==> src/rtl/mem_req_ctrl.sv <==
// Command-queued memory request controller: FIFO-buffered write/read/clear ops driven onto registered memory strobes.
// Latency: accept at E0, strobe E1-E2, read response valid from E3; writes/clears sustain one per cycle.
// Backpressure: req_ready drops when the command FIFO is full; rsp_ready low holds the FSM in RSP and stalls issue.

// Generic synchronous FIFO: head-of-queue presented combinationally, no write-to-read bypass.
// Latency: an entry pushed at edge N is visible at the head after edge N.
// Backpressure: full blocks push, empty blocks pop; simultaneous push/pop keeps the count.
module sync_fifo #(
  parameter int DW    = 8,
  parameter int DEPTH = 4
) (
  input  logic          clk,
  input  logic          rst,
  input  logic          push,
  input  logic [DW-1:0] push_dat,
  input  logic          pop,
  output logic [DW-1:0] head_dat,
  output logic          empty,
  output logic          full
);

  localparam int AW = (DEPTH > 1) ? $clog2(DEPTH) : 1;
  localparam int CW = $clog2(DEPTH + 1);

  logic [DW-1:0] store [DEPTH];
  logic [AW-1:0] wr_ptr;
  logic [AW-1:0] rd_ptr;
  logic [CW-1:0] count;
  logic          do_push;
  logic          do_pop;

  // Pointers wrap explicitly so non-power-of-two depths also work.
  function automatic logic [AW-1:0] next_ptr(input logic [AW-1:0] p);
    return (p == AW'(DEPTH - 1)) ? '0 : p + AW'(1);
  endfunction

  assign do_push  = push && !full;
  assign do_pop   = pop && !empty;
  assign empty    = (count == '0);
  assign full     = (count == CW'(DEPTH));
  assign head_dat = store[rd_ptr];

  // Payload storage needs no reset: the count gates what is ever read.
  always_ff @(posedge clk) begin
    if (do_push) begin
      store[wr_ptr] <= push_dat;
    end
  end

  // Pointer and occupancy bookkeeping.
  always_ff @(posedge clk) begin
    if (!rst) begin
      wr_ptr <= '0;
      rd_ptr <= '0;
      count  <= '0;
    end else begin
      if (do_push) begin
        wr_ptr <= next_ptr(wr_ptr);
      end
      if (do_pop) begin
        rd_ptr <= next_ptr(rd_ptr);
      end
      case ({do_push, do_pop})
        2'b10:   count <= count + CW'(1);
        2'b01:   count <= count - CW'(1);
        default: count <= count;
      endcase
    end
  end

endmodule

module mem_req_ctrl #(
  parameter int width      = 32,
  parameter int Add_width  = 4,
  parameter int FIFO_DEPTH = 4
) (
  input  logic                 clk,
  input  logic                 rst,
  input  logic                 req_valid,
  output logic                 req_ready,
  input  logic [1:0]           req_op,
  input  logic [Add_width-1:0] req_addr,
  input  logic [width-1:0]     req_wdata,
  output logic                 rsp_valid,
  input  logic                 rsp_ready,
  output logic [width-1:0]     rsp_rdata,
  output logic                 mem_wr_en,
  output logic                 mem_rd_en,
  output logic                 mem_clear,
  output logic [Add_width-1:0] mem_addr,
  output logic [width-1:0]     mem_wdata,
  input  logic [width-1:0]     mem_rdata,
  output logic                 busy,
  output logic                 err
);

  localparam logic [1:0] OP_WR  = 2'b00;
  localparam logic [1:0] OP_RD  = 2'b01;
  localparam logic [1:0] OP_CLR = 2'b10;
  localparam logic [1:0] OP_RSV = 2'b11;

  typedef struct packed {
    logic [1:0]           op;
    logic [Add_width-1:0] addr;
    logic [width-1:0]     wdata;
  } cmd_t;

  typedef enum logic [1:0] {
    IDLE    = 2'd0,
    ISSUE   = 2'd1,
    RD_WAIT = 2'd2,
    RSP     = 2'd3
  } state_e;

  state_e     state;
  logic [1:0] cur_op;
  cmd_t       push_cmd;
  cmd_t       head;
  logic       fifo_empty;
  logic       fifo_full;
  logic       fifo_push;
  logic       fifo_pop;

  assign push_cmd  = '{op: req_op, addr: req_addr, wdata: req_wdata};
  assign req_ready = !fifo_full;
  // Gating on rst keeps commands offered during reset out of the queue.
  assign fifo_push = req_valid && req_ready && rst;
  // A new command may leave the queue from IDLE, or back-to-back behind a write/clear.
  assign fifo_pop  = rst && !fifo_empty &&
                     ((state == IDLE) || ((state == ISSUE) && (cur_op != OP_RD)));
  assign busy      = !fifo_empty || (state != IDLE);

  sync_fifo #(
    .DW    ($bits(cmd_t)),
    .DEPTH (FIFO_DEPTH)
  ) u_cmd_fifo (
    .clk      (clk),
    .rst      (rst),
    .push     (fifo_push),
    .push_dat (push_cmd),
    .pop      (fifo_pop),
    .head_dat (head),
    .empty    (fifo_empty),
    .full     (fifo_full)
  );

  // Sequencer: pops commands, drives one registered strobe per issue, and owns the read response.
  always_ff @(posedge clk) begin
    if (!rst) begin
      state     <= IDLE;
      cur_op    <= OP_WR;
      mem_wr_en <= 1'b0;
      mem_rd_en <= 1'b0;
      mem_clear <= 1'b0;
      mem_addr  <= '0;
      mem_wdata <= '0;
      rsp_valid <= 1'b0;
      rsp_rdata <= '0;
      err       <= 1'b0;
    end else begin
      mem_wr_en <= 1'b0;
      mem_rd_en <= 1'b0;
      mem_clear <= 1'b0;
      case (state)
        IDLE, ISSUE: begin
          if ((state == ISSUE) && (cur_op == OP_RD)) begin
            state <= RD_WAIT;
          end else if (fifo_pop) begin
            if (head.op == OP_RSV) begin
              // Reserved ops vanish at the pop; the next command gets the following slot.
              err   <= 1'b1;
              state <= IDLE;
            end else begin
              state     <= ISSUE;
              cur_op    <= head.op;
              mem_addr  <= head.addr;
              mem_wdata <= head.wdata;
              mem_wr_en <= (head.op == OP_WR);
              mem_rd_en <= (head.op == OP_RD);
              mem_clear <= (head.op == OP_CLR);
            end
          end else begin
            state <= IDLE;
          end
        end
        RD_WAIT: begin
          // Memory returns data one cycle after the read strobe; capture it exactly here.
          rsp_rdata <= mem_rdata;
          rsp_valid <= 1'b1;
          state     <= RSP;
        end
        RSP: begin
          if (rsp_ready) begin
            rsp_valid <= 1'b0;
            state     <= IDLE;
          end
        end
        default: state <= IDLE;
      endcase
    end
  end

  // At most one memory strobe is ever active.
  a_strobe_onehot: assert property (@(posedge clk) disable iff (!rst)
    $onehot0({mem_wr_en, mem_rd_en, mem_clear}));

  // A response is only presented while waiting for the consumer.
  a_rsp_in_rsp: assert property (@(posedge clk) disable iff (!rst)
    rsp_valid |-> (state == RSP));

  // Strobes only ever appear in the issue state.
  a_strobe_in_issue: assert property (@(posedge clk) disable iff (!rst)
    (mem_wr_en || mem_rd_en || mem_clear) |-> (state == ISSUE));

endmodule

==> config.mk <==
export PLATFORM = asap7
export DESIGN_NAME = mem_req_ctrl
export DESIGN_NICKNAME = d
export VERILOG_FILES = /design/src/rtl/mem_req_ctrl.sv
export SDC_FILE = /design/constraint.sdc
export NUM_CORES = 1
export LEC_CHECK = 0
export ABC_AREA = 1
export BUFFER_PORTS_ARGS = -buffer_cell BUFx2_ASAP7_75t_R
export CAP_MARGIN = 20
export CORE_ASPECT_RATIO = 0.8
export CORE_UTILIZATION = 45
export CORNER = WC
export DETAILED_ROUTE_END_ITERATION = 12
export GPL_TIMING_DRIVEN = 1
export PLACE_DENSITY = 0.71
export SYNTH_ARGS = -nofsm -noshare
export SYNTH_HDL_FRONTEND = slang
export SYNTH_SLANG_ARGS = --single-unit
==> constraint.sdc <==
# times in ps, capacitances in fF
create_clock -name clk -period 630 [get_ports clk]
set_clock_uncertainty 10 [all_clocks]
set_input_delay 94.5 -clock clk [delete_from_list [all_inputs] [get_ports clk]]
set_output_delay 94.5 -clock clk [all_outputs]
set_load 3 [all_outputs]
Yosys cells after proc, flatten, opt, wreduce, memory -nomap -nowiden
Memories as Yosys holds them, arrays and structs flattened. A register that Yosys moved wholly into a read port is not among the register bits.
Index checks and enable logic that the tools add are counted.
{ "op_classes": {"n_addsub": 4, "eq_ne": 14, "muxes": 14, "bitwise_logic": 5, "n_reduce_logical": 23} }
{ "ops": {"columns": ["operator", "count"], "rows": [
  ["$eq A2 B2 Y1 const B", 7],
  ["$mux W2", 7],
  ["$eq A2 B1 Y1 const B", 4],
  ["$logic_and A1 B1 Y1", 8],
  ["$reduce_and A4 Y1", 2],
  ["$pmux W2 S3", 1],
  ["$pmux W3 S2", 1],
  ["$reduce_bool A2 Y1", 3],
  ["$not A1 Y1", 5],
  ["$reduce_or A5 Y1", 1],
  ["$add A2 B1 Y2 const B", 2],
  ["$logic_not A2 Y1", 2],
  ["$mux W1", 4],
  ["$add A3 B1 Y3 const B", 1],
  ["$eq A3 B3 Y1 const B", 1],
  ["$logic_not A3 Y1", 1],
  ["$sub A3 B1 Y3 const B", 1],
  ["$logic_not A1 Y1", 2],
  ["$logic_or A1 B1 Y1", 2],
  ["$ne A2 B1 Y1 const B", 1],
  ["$ne A2 B2 Y1 const B", 1],
  ["$pmux W1 S2", 1],
  ["$reduce_and A2 Y1", 1],
  ["$reduce_or A2 Y1", 1]
]} }
{ "totals": {"ff_bits": 84, "ram_bits": 152, "input_bits": 74, "out_inout_bits": 75, "word_cells": 74, "mem_count": 1} }
{ "memory_table": {"columns": ["name", "depth", "word_bits", "rd", "rd_clocked_by_memory_dff", "wr", "line", "source"], "rows": [
  ["u_cmd_fifo.store", 4, 38, 1, 1, 1, "25", "logic [DW-1:0] store [DEPTH];"]
]} }

Longest topological paths before layout
Gate-level depths: netlist of the first run.
{ "logic_depth": {"ltp_word": 7, "mapped_depth": 11, "depth_no_buf": 8} }

Cells and area by module
From an unflattened synthesis of the first run, not the netlist that was laid out.
{ "unflattened": {"cells_unflattened": 1187, "area_unflattened_um2": 158.805} }
{ "modules_own_cells": {"columns": ["mod", "instances", "cells_per_inst", "area_each_um2", "seq_area_each_um2"], "rows": [
  ["sync_fifo", 1, 765, 100.704, 46.948],
  ["mem_req_ctrl", 1, 422, 58.101, 22.453]
]} }

Worst setup path after synthesis of the first run
OpenSTA, ideal clock, no wires.
{ "synth_timing": {"path_type": "flip-flop to flip-flop", "start": "register u_cmd_fifo.count[0]", "end": "memory u_cmd_fifo.store[1][27] in the netlist's numbering", "setup_time_ps": 28.1, "arrival_ps": 380.1, "required_ps": 591.9, "slack_ps": 211.7, "path_stages_with_launch": 10, "path_buffers": 2, "synth_period_minus_slack_ps": 418.3, "path_cell_list": "DFFHQNx1 -> NAND2x2 -> OAI21x1 -> NOR2x2 -> NAND2x2 -> NOR2x2 -> BUFx6f -> BUFx6f -> NOR2x1 -> AO21x2"} }
{ "synth_via": {"elab_chain_cells": 7} }
{ "synth_rtl": {"columns": ["element", "line", "source"], "rows": [
  ["from (decl)", "28", "logic [CW-1:0] count;"],
  ["from (signal assigned)", "64", "2'b10: count <= count + CW'(1);"],
  ["from (signal assigned)", "65", "2'b01: count <= count - CW'(1);"],
  ["from (signal assigned)", "66", "default: count <= count;"],
  ["$eq A3 B3 Y1 (*)", "40", "assign full = (count == CW'(DEPTH));"],
  ["$logic_not A1 Y1 (*)", "37, 126", null],
  ["$logic_and A1 B1 Y1 (2 in a row)", "128", "assign fifo_push = req_valid && req_ready && rst;"],
  ["$logic_and A1 B1 Y1 (*)", "37", "assign do_push = push && !full;"],
  ["$mux W1 (*)", "45", "if (do_push) begin"],
  ["$mux W1 (not written as such) (*)", "46", "store[wr_ptr] <= push_dat;"],
  ["to (decl)", "25", null]
]} }
Mark *: on every way between the ends. The rest lies on a longest branch, timed or not.

==> summary.txt, run 1 <==
Route
  – WL M4: 204 um
  – Vias after detailed routing: 9840
  – Initial DRC Count: 204
  – Drt first pass iters: 2
  – Detailed Route WL: 2750 um
  – Post-DRT Antenna Nets: 0
  – M2 wire length: 1170 um
  – Top sig layer: M5
  – Mean routed wirelength per cell: 1.89 um
  – M3 wire len: 1250 um
  – Drt drc: 0
  – Vias/cell: 6.75

Floorplan
  – Core area: 331 sq um
  – Starting density of the core: 45.7%
  – Die Y-Extent: 18.4 um
  – Io pins: 149
  – DIE AREA: 414 sq um
  – Row cnt: 60
  – Die width: 22.5 um

Critical path
  – Critical path's slowest cell: DFFHQNx3
  – Critical Path RT: 749 ps
  – Reg2reg end: mem_wdata[6]$_SDFFE_PN0P_
  – Critical Path Source Type: flop
  – CP Buf/Inv Count: 3
  – R2R Setup Slk: 117 ps
  – Crit-path max FO: 39
  – Arrival time worst endpoint: 633 ps
  – Critical path's top delay family: flip-flops
  – Crit end category: flop
  – Worst r2r path cells: 9
  – Crit-path cells: INVx5, NOR2x1, OAI22x1, NOR2x2, NOR2x2, INVx6, BUFx6f, OAI21x1, AOI21x1
  – CP peak stage delay: 155 ps
  – WS Path Type: flop to flop
  – Cell repeated most along the worst path: NOR2x2

Global routing
  – First-pass GRT wire length: 4440 um
  – Vias in the first global route: 9172
  – Largest net degree at the start of global routing: 78
  – Tot GR Track Use: 7.93%
  – Grt total ovfl: 0

Synth
  – Synthesized instance count: 1130
  – Post-synth ARST share: 0%
  – Post-synth top area share: 45.9%
  – Post-Syn Area: 151 sq um
  – Synth area leaders: DFFHQNx1 (46%), NOR2x1 (9.2%), NAND2x1 (8.5%)
  – Synthesized area per cell: 0.134 sq um
  – Synth Net Count: 1204
  – Yosys cell types: 30
  – Synth Flop Type: DFFHQNx1
  – Synth warnings: 1
  – Largest area contributor in the netlist: DFFHQNx1
  – Most numerous cell in the Yosys netlist: DFFHQNx1
  – Top cells by instance count after synthesis: DFFHQNx1 (238), NOR2x1 (159), NAND2x1 (147), AO21x1 (140), INVx1 (85)
  – Sequential area share after synthesis: 45.9%
  – #FFs+latches synth: 238

Timing
  – Final Hold Fails: 0
  – Min setup slack post-route: 117 ps
  – RSZ-0062 raised after global routing: false
  – Post-Route Setup TNS: 0 ps
  – Crit share post-route: 81.5%
  – Tmin final: 513 ps
  – Max Clk Rate: 1950 MHz
  – Worst-Margin Slew: 265 ps
  – Max_slew headroom: 17.2%
  – Final setup viols: 0
  – Final slew viol count: 0

Final layout
  – Storage cell area: 69.4 sq um
  – Final #Nets: 1391
  – Multi-input gate area: 67.2 sq um
  – Layout area overhead: 13.7%
  – ANT cells: 0
  – Layout fillers: 1710
  – Share of post-route cells with drive strength above 1: 30.0%
  – Final std cell area, no fill: 172 sq um

Clocking
  – Post-cts repair resize count: 0
  – Clk buf depth: 3
  – CTS buffer count: 28
  – CTS tree: built
  – Hold buffer count at cts: 73
  – Clk sinks: 238
  – H-tree levels: 1
  – Post-CTS setup buffer count: 0
  – Worst-path clk slew: 24 ps
  – Latest clock arrival within the worst-skew pair: 144 ps
  – Root Buffer: BUFx4

Placement
  – Port Buffers: 148
  – Area of placed instances: 158 sq um
  – Routability congestion estimate: 0.537
  – DP Wirelength: 1720 um
  – Post-place setup slack: 124 ps

Min path
  – Hold depth: 3
  – Worst Hold Path EP: u_cmd_fifo.store[1][18]$_DFFE_PP_
  – Hold/Removal Path Class: input port to flop
  – Worst hold start: req_wdata[18]

Power
  – Pwr dens: 6720 mW/mm^2
  – VDD IR max: 2.46 mV
  – Leakage: 2030 nW

Outcome
  – Status: completed

Job
  – Maxcap violations: 0
## placed cells by master, fill, tap and decap left out, drive strengths merged
master,Yosys,routed
OAI22,2,2
AO21,155,155
OR2,2,2
OA211,33,33
DFFHQN,238,238
BUF,113,319
AOI21,78,78
OR4,1,1
NOR2,167,167
INV,89,90
OR3,2,2
OAI21,44,44
AND3,4,4
OA21,7,7
NAND2,151,151
AO32,36,36
AND2,6,6
XOR2,1,1
NAND3,1,1
## layer usage
| metal | vias up | track usage, % |
|---|---|---|
| M5 | 0 | 2.42 |
| M6 | 0 | 0 |
| M4 | 154 | 2.06 |
| M3 | 441 | 14.8 |
| M7 | - | 0 |
| M1 | 4051 | - |
| M2 | 5194 | 19.7 |
## per-stage QoR
stage / util, % / power (mW) / hold slack, ps / instances
global placement: 47.6 / 0.879 / 68.4 / 1307
finish: 52.0 / 1.15 / 7.21 / 1457
global route: 52.0 / 1.20 / 0.116 / 1457
floorplan: - / 0.840 / 65.5 / 1130
detailed placement: 47.6 / 0.881 / 68.4 / 1307
CTS: 51.4 / 1.16 / 0.301 / 1430
## area by class of cell
class                      count  area share [%]
clock buffer                  49            4.05
multi-input combinational    690            39.1
inverter                      89            2.38
timing repair buffer         270            12.0
clock inverter                 1          0.0424
tap                          120            2.04
sequential                   238            40.4
## where the power goes
group | switching, mW | internal [mW] | leakage, nW | total (mW)
Sequential | 0.0690 | 0.501 | 707 | 0.571
Combinational | 0.144 | 0.161 | 1200 | 0.306
Clock | 0.121 | 0.157 | 126 | 0.278
Total | 0.333 | 0.819 | 2030 | 1.15
## sequential cells by signal (all words and copies together), names as in the netlist, named ones only
name,flops
u_cmd_fifo.count,3
state,2
u_cmd_fifo.rd_ptr,2
err,1
rsp_rdata,32
mem_addr,4
mem_rd_en,1
cur_op,2
rsp_valid,1
u_cmd_fifo.wr_ptr,2
mem_wdata,32
mem_clear,1
mem_wr_en,1
u_cmd_fifo.store,152
## cells by family after synthesis
| family | Yosys count | synth area share (%) |
|---|---|---|
| compound gates | 355 | 24.5 |
| xor+xnor | 1 | 0.106 |
| buf+inv | 202 | 9.58 |
| flops | 238 | 45.9 |
| simple gates | 334 | 19.9 |
## how the worst max path moves through the flow
stage,depth (start not counted),endpoint,start
floorplan,9,u_cmd_fifo.store[1][27]$_DFFE_PP_,u_cmd_fifo.count[0]$_SDFFE_PN0P_
global placement,9,mem_wdata[3]$_SDFFE_PN0P_,flop
detailed placement,9,mem_wdata[3]$_SDFFE_PN0P_,flop
CTS,9,mem_wdata[14]$_SDFFE_PN0P_,flop
global route,9,mem_wdata[10]$_SDFFE_PN0P_,flop
finish,9,mem_wdata[6]$_SDFFE_PN0P_,flop
## worst min-delay path, stage by stage
cell,delay (ps)
BUFx2,23
BUFx2,31
AO21x1,32
No activity file was read; power rests on OpenSTA's default activity.
==> run 2, diff against run 1 <==
- clock period: 630 -> 530 ps (I/O delays scaled with it)
==> run 2 against run 1 <==
  * Wire length up 1.9%
  * Maximum frequency increased by 5.3%
  * Clock power is 22% higher
  * Die area stayed put
  * Register-to-register slack worse by 74 ps
  * Non-clock buffer count is 45 higher
  * Final cell count increased by 3.0%
  * Via count is 1.5% higher
  * Combinational power rose by 21%
  * Critical path depth unchanged
  * Critical endpoint is now mem_wdata[16]$_SDFFE_PN0P_
  * Largest cell class unchanged
==> summary.txt, run 2 (same netlist as run 1, synthesis figures left out) <==
Outcome
  – Status: completed

Critical path
  – Critical Path RT: 652 ps
  – Crit end category: flop
  – Crit-path max FO: 29
  – Arrival time worst endpoint: 610 ps
  – WS Path Type: flop to flop
  – Critical Path Source Type: flop

Power
  – Leakage: 2100 nW
  – VDD IR max: 2.72 mV
  – Pwr Total: 1.39 mW
  – Pwr dens: 7890 mW/mm^2

Clocking
  – Latest clock arrival within the worst-skew pair: 145 ps
  – Post-CTS setup buffer count: 0
  – H-tree levels: 1
  – CTS tree: built
  – Clk buf depth: 3
  – Post-cts repair resize count: 0
  – CTS buffer count: 29
  – Hold buffer count at cts: 145
  – Worst-path clk slew: 24 ps
  – Clk sinks: 238
  – Root Buffer: BUFx4

Placement
  – Post-place setup slack: 53.1 ps
  – Port Buffers: 148
  – Routability congestion estimate: 0.536
  – DP Wirelength: 1760 um

Timing
  – Tmin final: 488 ps
  – Final slew viol count: 0
  – RSZ-0062 raised after global routing: false
  – Final Hold Fails: 0
  – Max_slew headroom: 23.6%
  – Min setup slack post-route: 42.2 ps
  – Max Clk Rate: 2050 MHz
  – Final setup viols: 0
  – Worst-Margin Slew: 244 ps
  – Post-Route Setup TNS: 0 ps
  – Crit share post-route: 92.0%

Global routing
  – Tot GR Track Use: 8.26%
  – Vias in the first global route: 9707
  – First-pass GRT wire length: 4630 um
  – Grt total ovfl: 0
  – Largest net degree at the start of global routing: 77

Final layout
  – Final #Nets: 1437
  – Largest regs: u_cmd_fifo.store (152), mem_wdata (32), rsp_rdata (32)
  – Layout fillers: 1694
  – Layout area overhead: 16.3%
  – ANT cells: 0
  – Most frequent cells in the layout: BUFx2 (301), DFFHQNx1 (237), NOR2x1 (159), NAND2x1 (147), AO21x1 (140)
  – Reg with most FFs: u_cmd_fifo.store
  – Share of post-route cells with drive strength above 1: 32.2%
  – Leading cell type in the layout, fill and taps excluded: BUFx2
  – Largest register FFs: 152

Route
  – Vias/cell: 6.66
  – M2 wire length: 1170 um
  – Mean routed wirelength per cell: 1.87 um
  – Initial DRC Count: 182
  – Detailed Route WL: 2810 um
  – Drt drc: 0
  – Post-DRT Antenna Nets: 0
  – M3 wire len: 1290 um
  – Drt first pass iters: 5
  – WL M4: 210 um
  – Vias after detailed routing: 9989

Job
  – Maxcap violations: 0

Min path
  – Hold/Removal Path Class: input port to flop
  – Worst hold start: req_wdata[26]

Floorplan
  – Core area: 331 sq um
  – Starting density of the core: 45.7%
  – DIE AREA: 414 sq um
  – Io pins: 149
  – Die Y-Extent: 18.4 um
  – Die width: 22.5 um
  – Row cnt: 60
==> run 2: cell types whose count changed in the layout (fill, tap and decap cells not counted) <==
cell,delta
BUFx2,+40
BUFx6f,+6
BUFx5,-2
BUFx24,+1
BUFx4f,-1
INVx3,-1
==> run 2: worst paths after layout <==
path	end	slack [ps]	cells after the start
setup / recovery	mem_wdata[16]$_SDFFE_PN0P_	42	9
hold / removal	u_cmd_fifo.store[0][26]$_DFFE_PP_	15	4
setup reg to reg	mem_wdata[16]$_SDFFE_PN0P_	42	9
hold reg to reg	mem_wdata[25]$_SDFFE_PN0P_	68	1
==> run 2: final cells by class <==
| type | count | area (sq um) | area share, % |
|---|---|---|---|
| inverters | 89 | 4.10 | 2.33 |
| clock buffers | 48 | 7.22 | 4.11 |
| multi-input cells | 690 | 67.2 | 38.3 |
| flip-flops and latches | 238 | 69.4 | 39.5 |
| well taps | 120 | 3.50 | 1.99 |
| repair buffers | 315 | 24.2 | 13.8 |
==> run 2: worst max-delay path, stage by stage, from the launching register on <==
cell      delay (ps)
DFFHQNx3         135
INVx5             32
NOR2x1            24
OAI22x1           43
NOR2x2            37
NOR2x2            34
INVx6             45
BUFx6f            55
OAI21x1           25
AOI21x1           21
==> run 2: power by group <==
group          switching (mW)  internal (mW)
Clock                   0.143          0.197
Combinational           0.173          0.195
Sequential             0.0814          0.596
==> run 2: metrics by stage <==
step	cells	cell area (sq um)	hold slack, ps	util [%]
5_1_grt	1500	176	1.18	53.1
3_5_place_dp	1306	158	68.6	47.7
2_1_floorplan	1130	151	65.5	-
6_report	1500	176	15.4	53.1
4_1_cts	1499	176	2.45	53.1
3_3_place_gp	1306	158	68.2	47.7
==> run 2: metal layers <==
metal	part of all wire, %	global-route usage, %	vias to the layer above
M7	0	0	-
M6	0	0	0
M5	4.8	2.50	2
M4	7.5	2.32	154
M3	46	15.7	431
M2	42	20.0	5262
M1	-	-	4140
==> run 3, diff against run 2 <==
- ABC_CLOCK_PERIOD_IN_PS: unset -> 530
- CTS_CLUSTER_SIZE: unset -> 12
- PLACE_DENSITY: 0.71 -> unset
- PLACE_DENSITY_LB_ADDON: unset -> 0.25
==> run 3 against run 2 <==
  * Setup slack got worse by 5.5 ps
  * Register-to-register slack got worse by 6 ps
  * Global-route usage decreased by 0.21 points
  * Clock power increased by 3%
  * Die area unchanged
  * Critical path type unchanged
==> summary.txt, run 3 (same netlist as run 1, synthesis figures left out) <==
Outcome
  – Status: completed

Critical path
  – Crit-path max FO: 30
  – Worst r2r path cells: 9
  – Reg2reg end: mem_wdata[16]$_SDFFE_PN0P_
  – R2R Setup Slk: 37 ps
  – Crit end category: flop
  – WS Path Type: flop to flop
  – Critical Path RT: 653 ps
  – Arrival time worst endpoint: 616 ps
  – Critical Path Source Type: flop
  – Crit path to: mem_wdata[16]$_SDFFE_PN0P_

Power
  – VDD IR max: 2.77 mV
  – Leakage: 2090 nW
  – Pwr dens: 7930 mW/mm^2

Global routing
  – Vias in the first global route: 9401
  – First-pass GRT wire length: 4470 um
  – Largest net degree at the start of global routing: 73
  – Grt total ovfl: 0
  – Tot GR Track Use: 8.05%

Timing
  – Max Clk Rate: 2030 MHz
  – Min setup slack post-route: 36.6 ps
  – Crit share post-route: 93.1%
  – Final Hold Fails: 0
  – Final slew viol count: 0
  – Final setup viols: 0
  – RSZ-0062 raised after global routing: false
  – Post-Route Setup TNS: 0 ps
  – Tmin final: 493 ps
  – Max_slew headroom: 16.4%
  – Worst-Margin Slew: 268 ps

Final layout
  – Largest regs: u_cmd_fifo.store (152), mem_wdata (32), rsp_rdata (32)
  – ANT cells: 0
  – Largest register FFs: 152
  – Final #Nets: 1440
  – Layout fillers: 1747
  – Reg with most FFs: u_cmd_fifo.store
  – Leading cell type in the layout, fill and taps excluded: BUFx2
  – Most frequent cells in the layout: BUFx2 (305), DFFHQNx1 (237), NOR2x1 (159), NAND2x1 (147), AO21x1 (140)
  – Share of post-route cells with drive strength above 1: 32.5%
  – Fin cells: 1507
  – Layout area overhead: 16.4%

Clocking
  – H-tree levels: 1
  – Post-CTS setup buffer count: 0
  – CTS buffer count: 29
  – Root Buffer: BUFx4
  – Clk sinks: 238
  – Worst-path clk slew: 23 ps
  – CTS tree: built
  – Clk buf depth: 3
  – Latest clock arrival within the worst-skew pair: 147 ps

Min path
  – Hold/Removal Path Class: input port to flop

Route
  – Vias/cell: 6.59
  – M3 wire len: 1240 um
  – Initial DRC Count: 206
  – WL M4: 178 um
  – Vias after detailed routing: 9931
  – Detailed Route WL: 2770 um
  – Drt first pass iters: 4
  – Post-DRT Antenna Nets: 0
  – Mean routed wirelength per cell: 1.84 um
  – Drt drc: 0
  – M2 wire length: 1220 um

Floorplan
  – DIE AREA: 414 sq um
  – Core area: 331 sq um
  – Row cnt: 60
  – Die width: 22.5 um
  – Die Y-Extent: 18.4 um
  – Io pins: 149
  – Starting density of the core: 45.7%

Placement
  – Port Buffers: 148
  – # placed instances: 1309
  – Post-place setup slack: 53.0 ps
  – Routability congestion estimate: 0.532
  – DP Wirelength: 1720 um

Job
  – Maxcap violations: 0
[run 3: metrics by stage]
step                      total power [mW]  utilization [%]  instance area (sq um)  hold WS [ps]
after floorplan                      0.999                -                    151          65.5
after global routing                  1.44             53.2                    176         0.511
after detailed placement              1.05             47.7                    158          68.6
after CTS                             1.40             53.2                    176          6.83
final                                 1.39             53.2                    176          13.4
after global placement                1.04             47.7                    158          68.5
[run 3: worst min path at each step]
stage	startpoint	depth (start not counted)	end	slack, ps
finish	req_wdata[22]	4	u_cmd_fifo.store[0][22]$_DFFE_PP_	13
global route	req_wdata[24]	4	u_cmd_fifo.store[0][24]$_DFFE_PP_	0.5
global placement	mem_wdata[1]$_SDFFE_PN0P_	1	mem_wdata[1]$_SDFFE_PN0P_	69
CTS	req_wdata[24]	4	u_cmd_fifo.store[0][24]$_DFFE_PP_	7
floorplan	mem_wdata[0]$_SDFFE_PN0P_	1	mem_wdata[0]$_SDFFE_PN0P_	66
detailed placement	mem_wdata[25]$_SDFFE_PN0P_	1	mem_wdata[25]$_SDFFE_PN0P_	69
[run 3: layout make-up]
class | count | area [sq um] | share of cell area, %
sequential | 238 | 69.4 | 39.5
timing repair buffer | 318 | 24.0 | 13.6
inverter | 89 | 4.08 | 2.32
multi-input combinational | 690 | 67.2 | 38.2
clock inverter | 1 | 0.102 | 0.0580
tap | 120 | 3.50 | 1.99
clock buffer | 51 | 7.51 | 4.27
[run 3: repair_timing]
action                    CTS  global route
hold endpoints to repair  190             0
hold buffers              146             0
resized for setup           0             0
[run 3: per-layer routing]
metal  vias up  track usage (%)  part of all wire, %
M5           0             2.47                  4.6
M2        5243             19.9                   44
M7           -                0                    0
M6           0                0                    0
M4         154             2.29                  6.4
M3         384             14.9                   45
M1        4150                -                    -
[run 3: report_power, final]
group | total (mW) | internal [mW] | switching, mW
combinational | 0.367 | 0.194 | 0.172
sequential | 0.677 | 0.595 | 0.0810
clock | 0.350 | 0.203 | 0.147
[run 3: worst max-delay path: stages, from the launching register on]
cell and delay [ps]:
DFFHQNx3 135, INVx5 31, NOR2x1 23, OAI22x1 43, NOR2x2 36, NOR2x2 34, INVx6 43, BUFx3 62
OAI21x1 27, AOI21x1 21
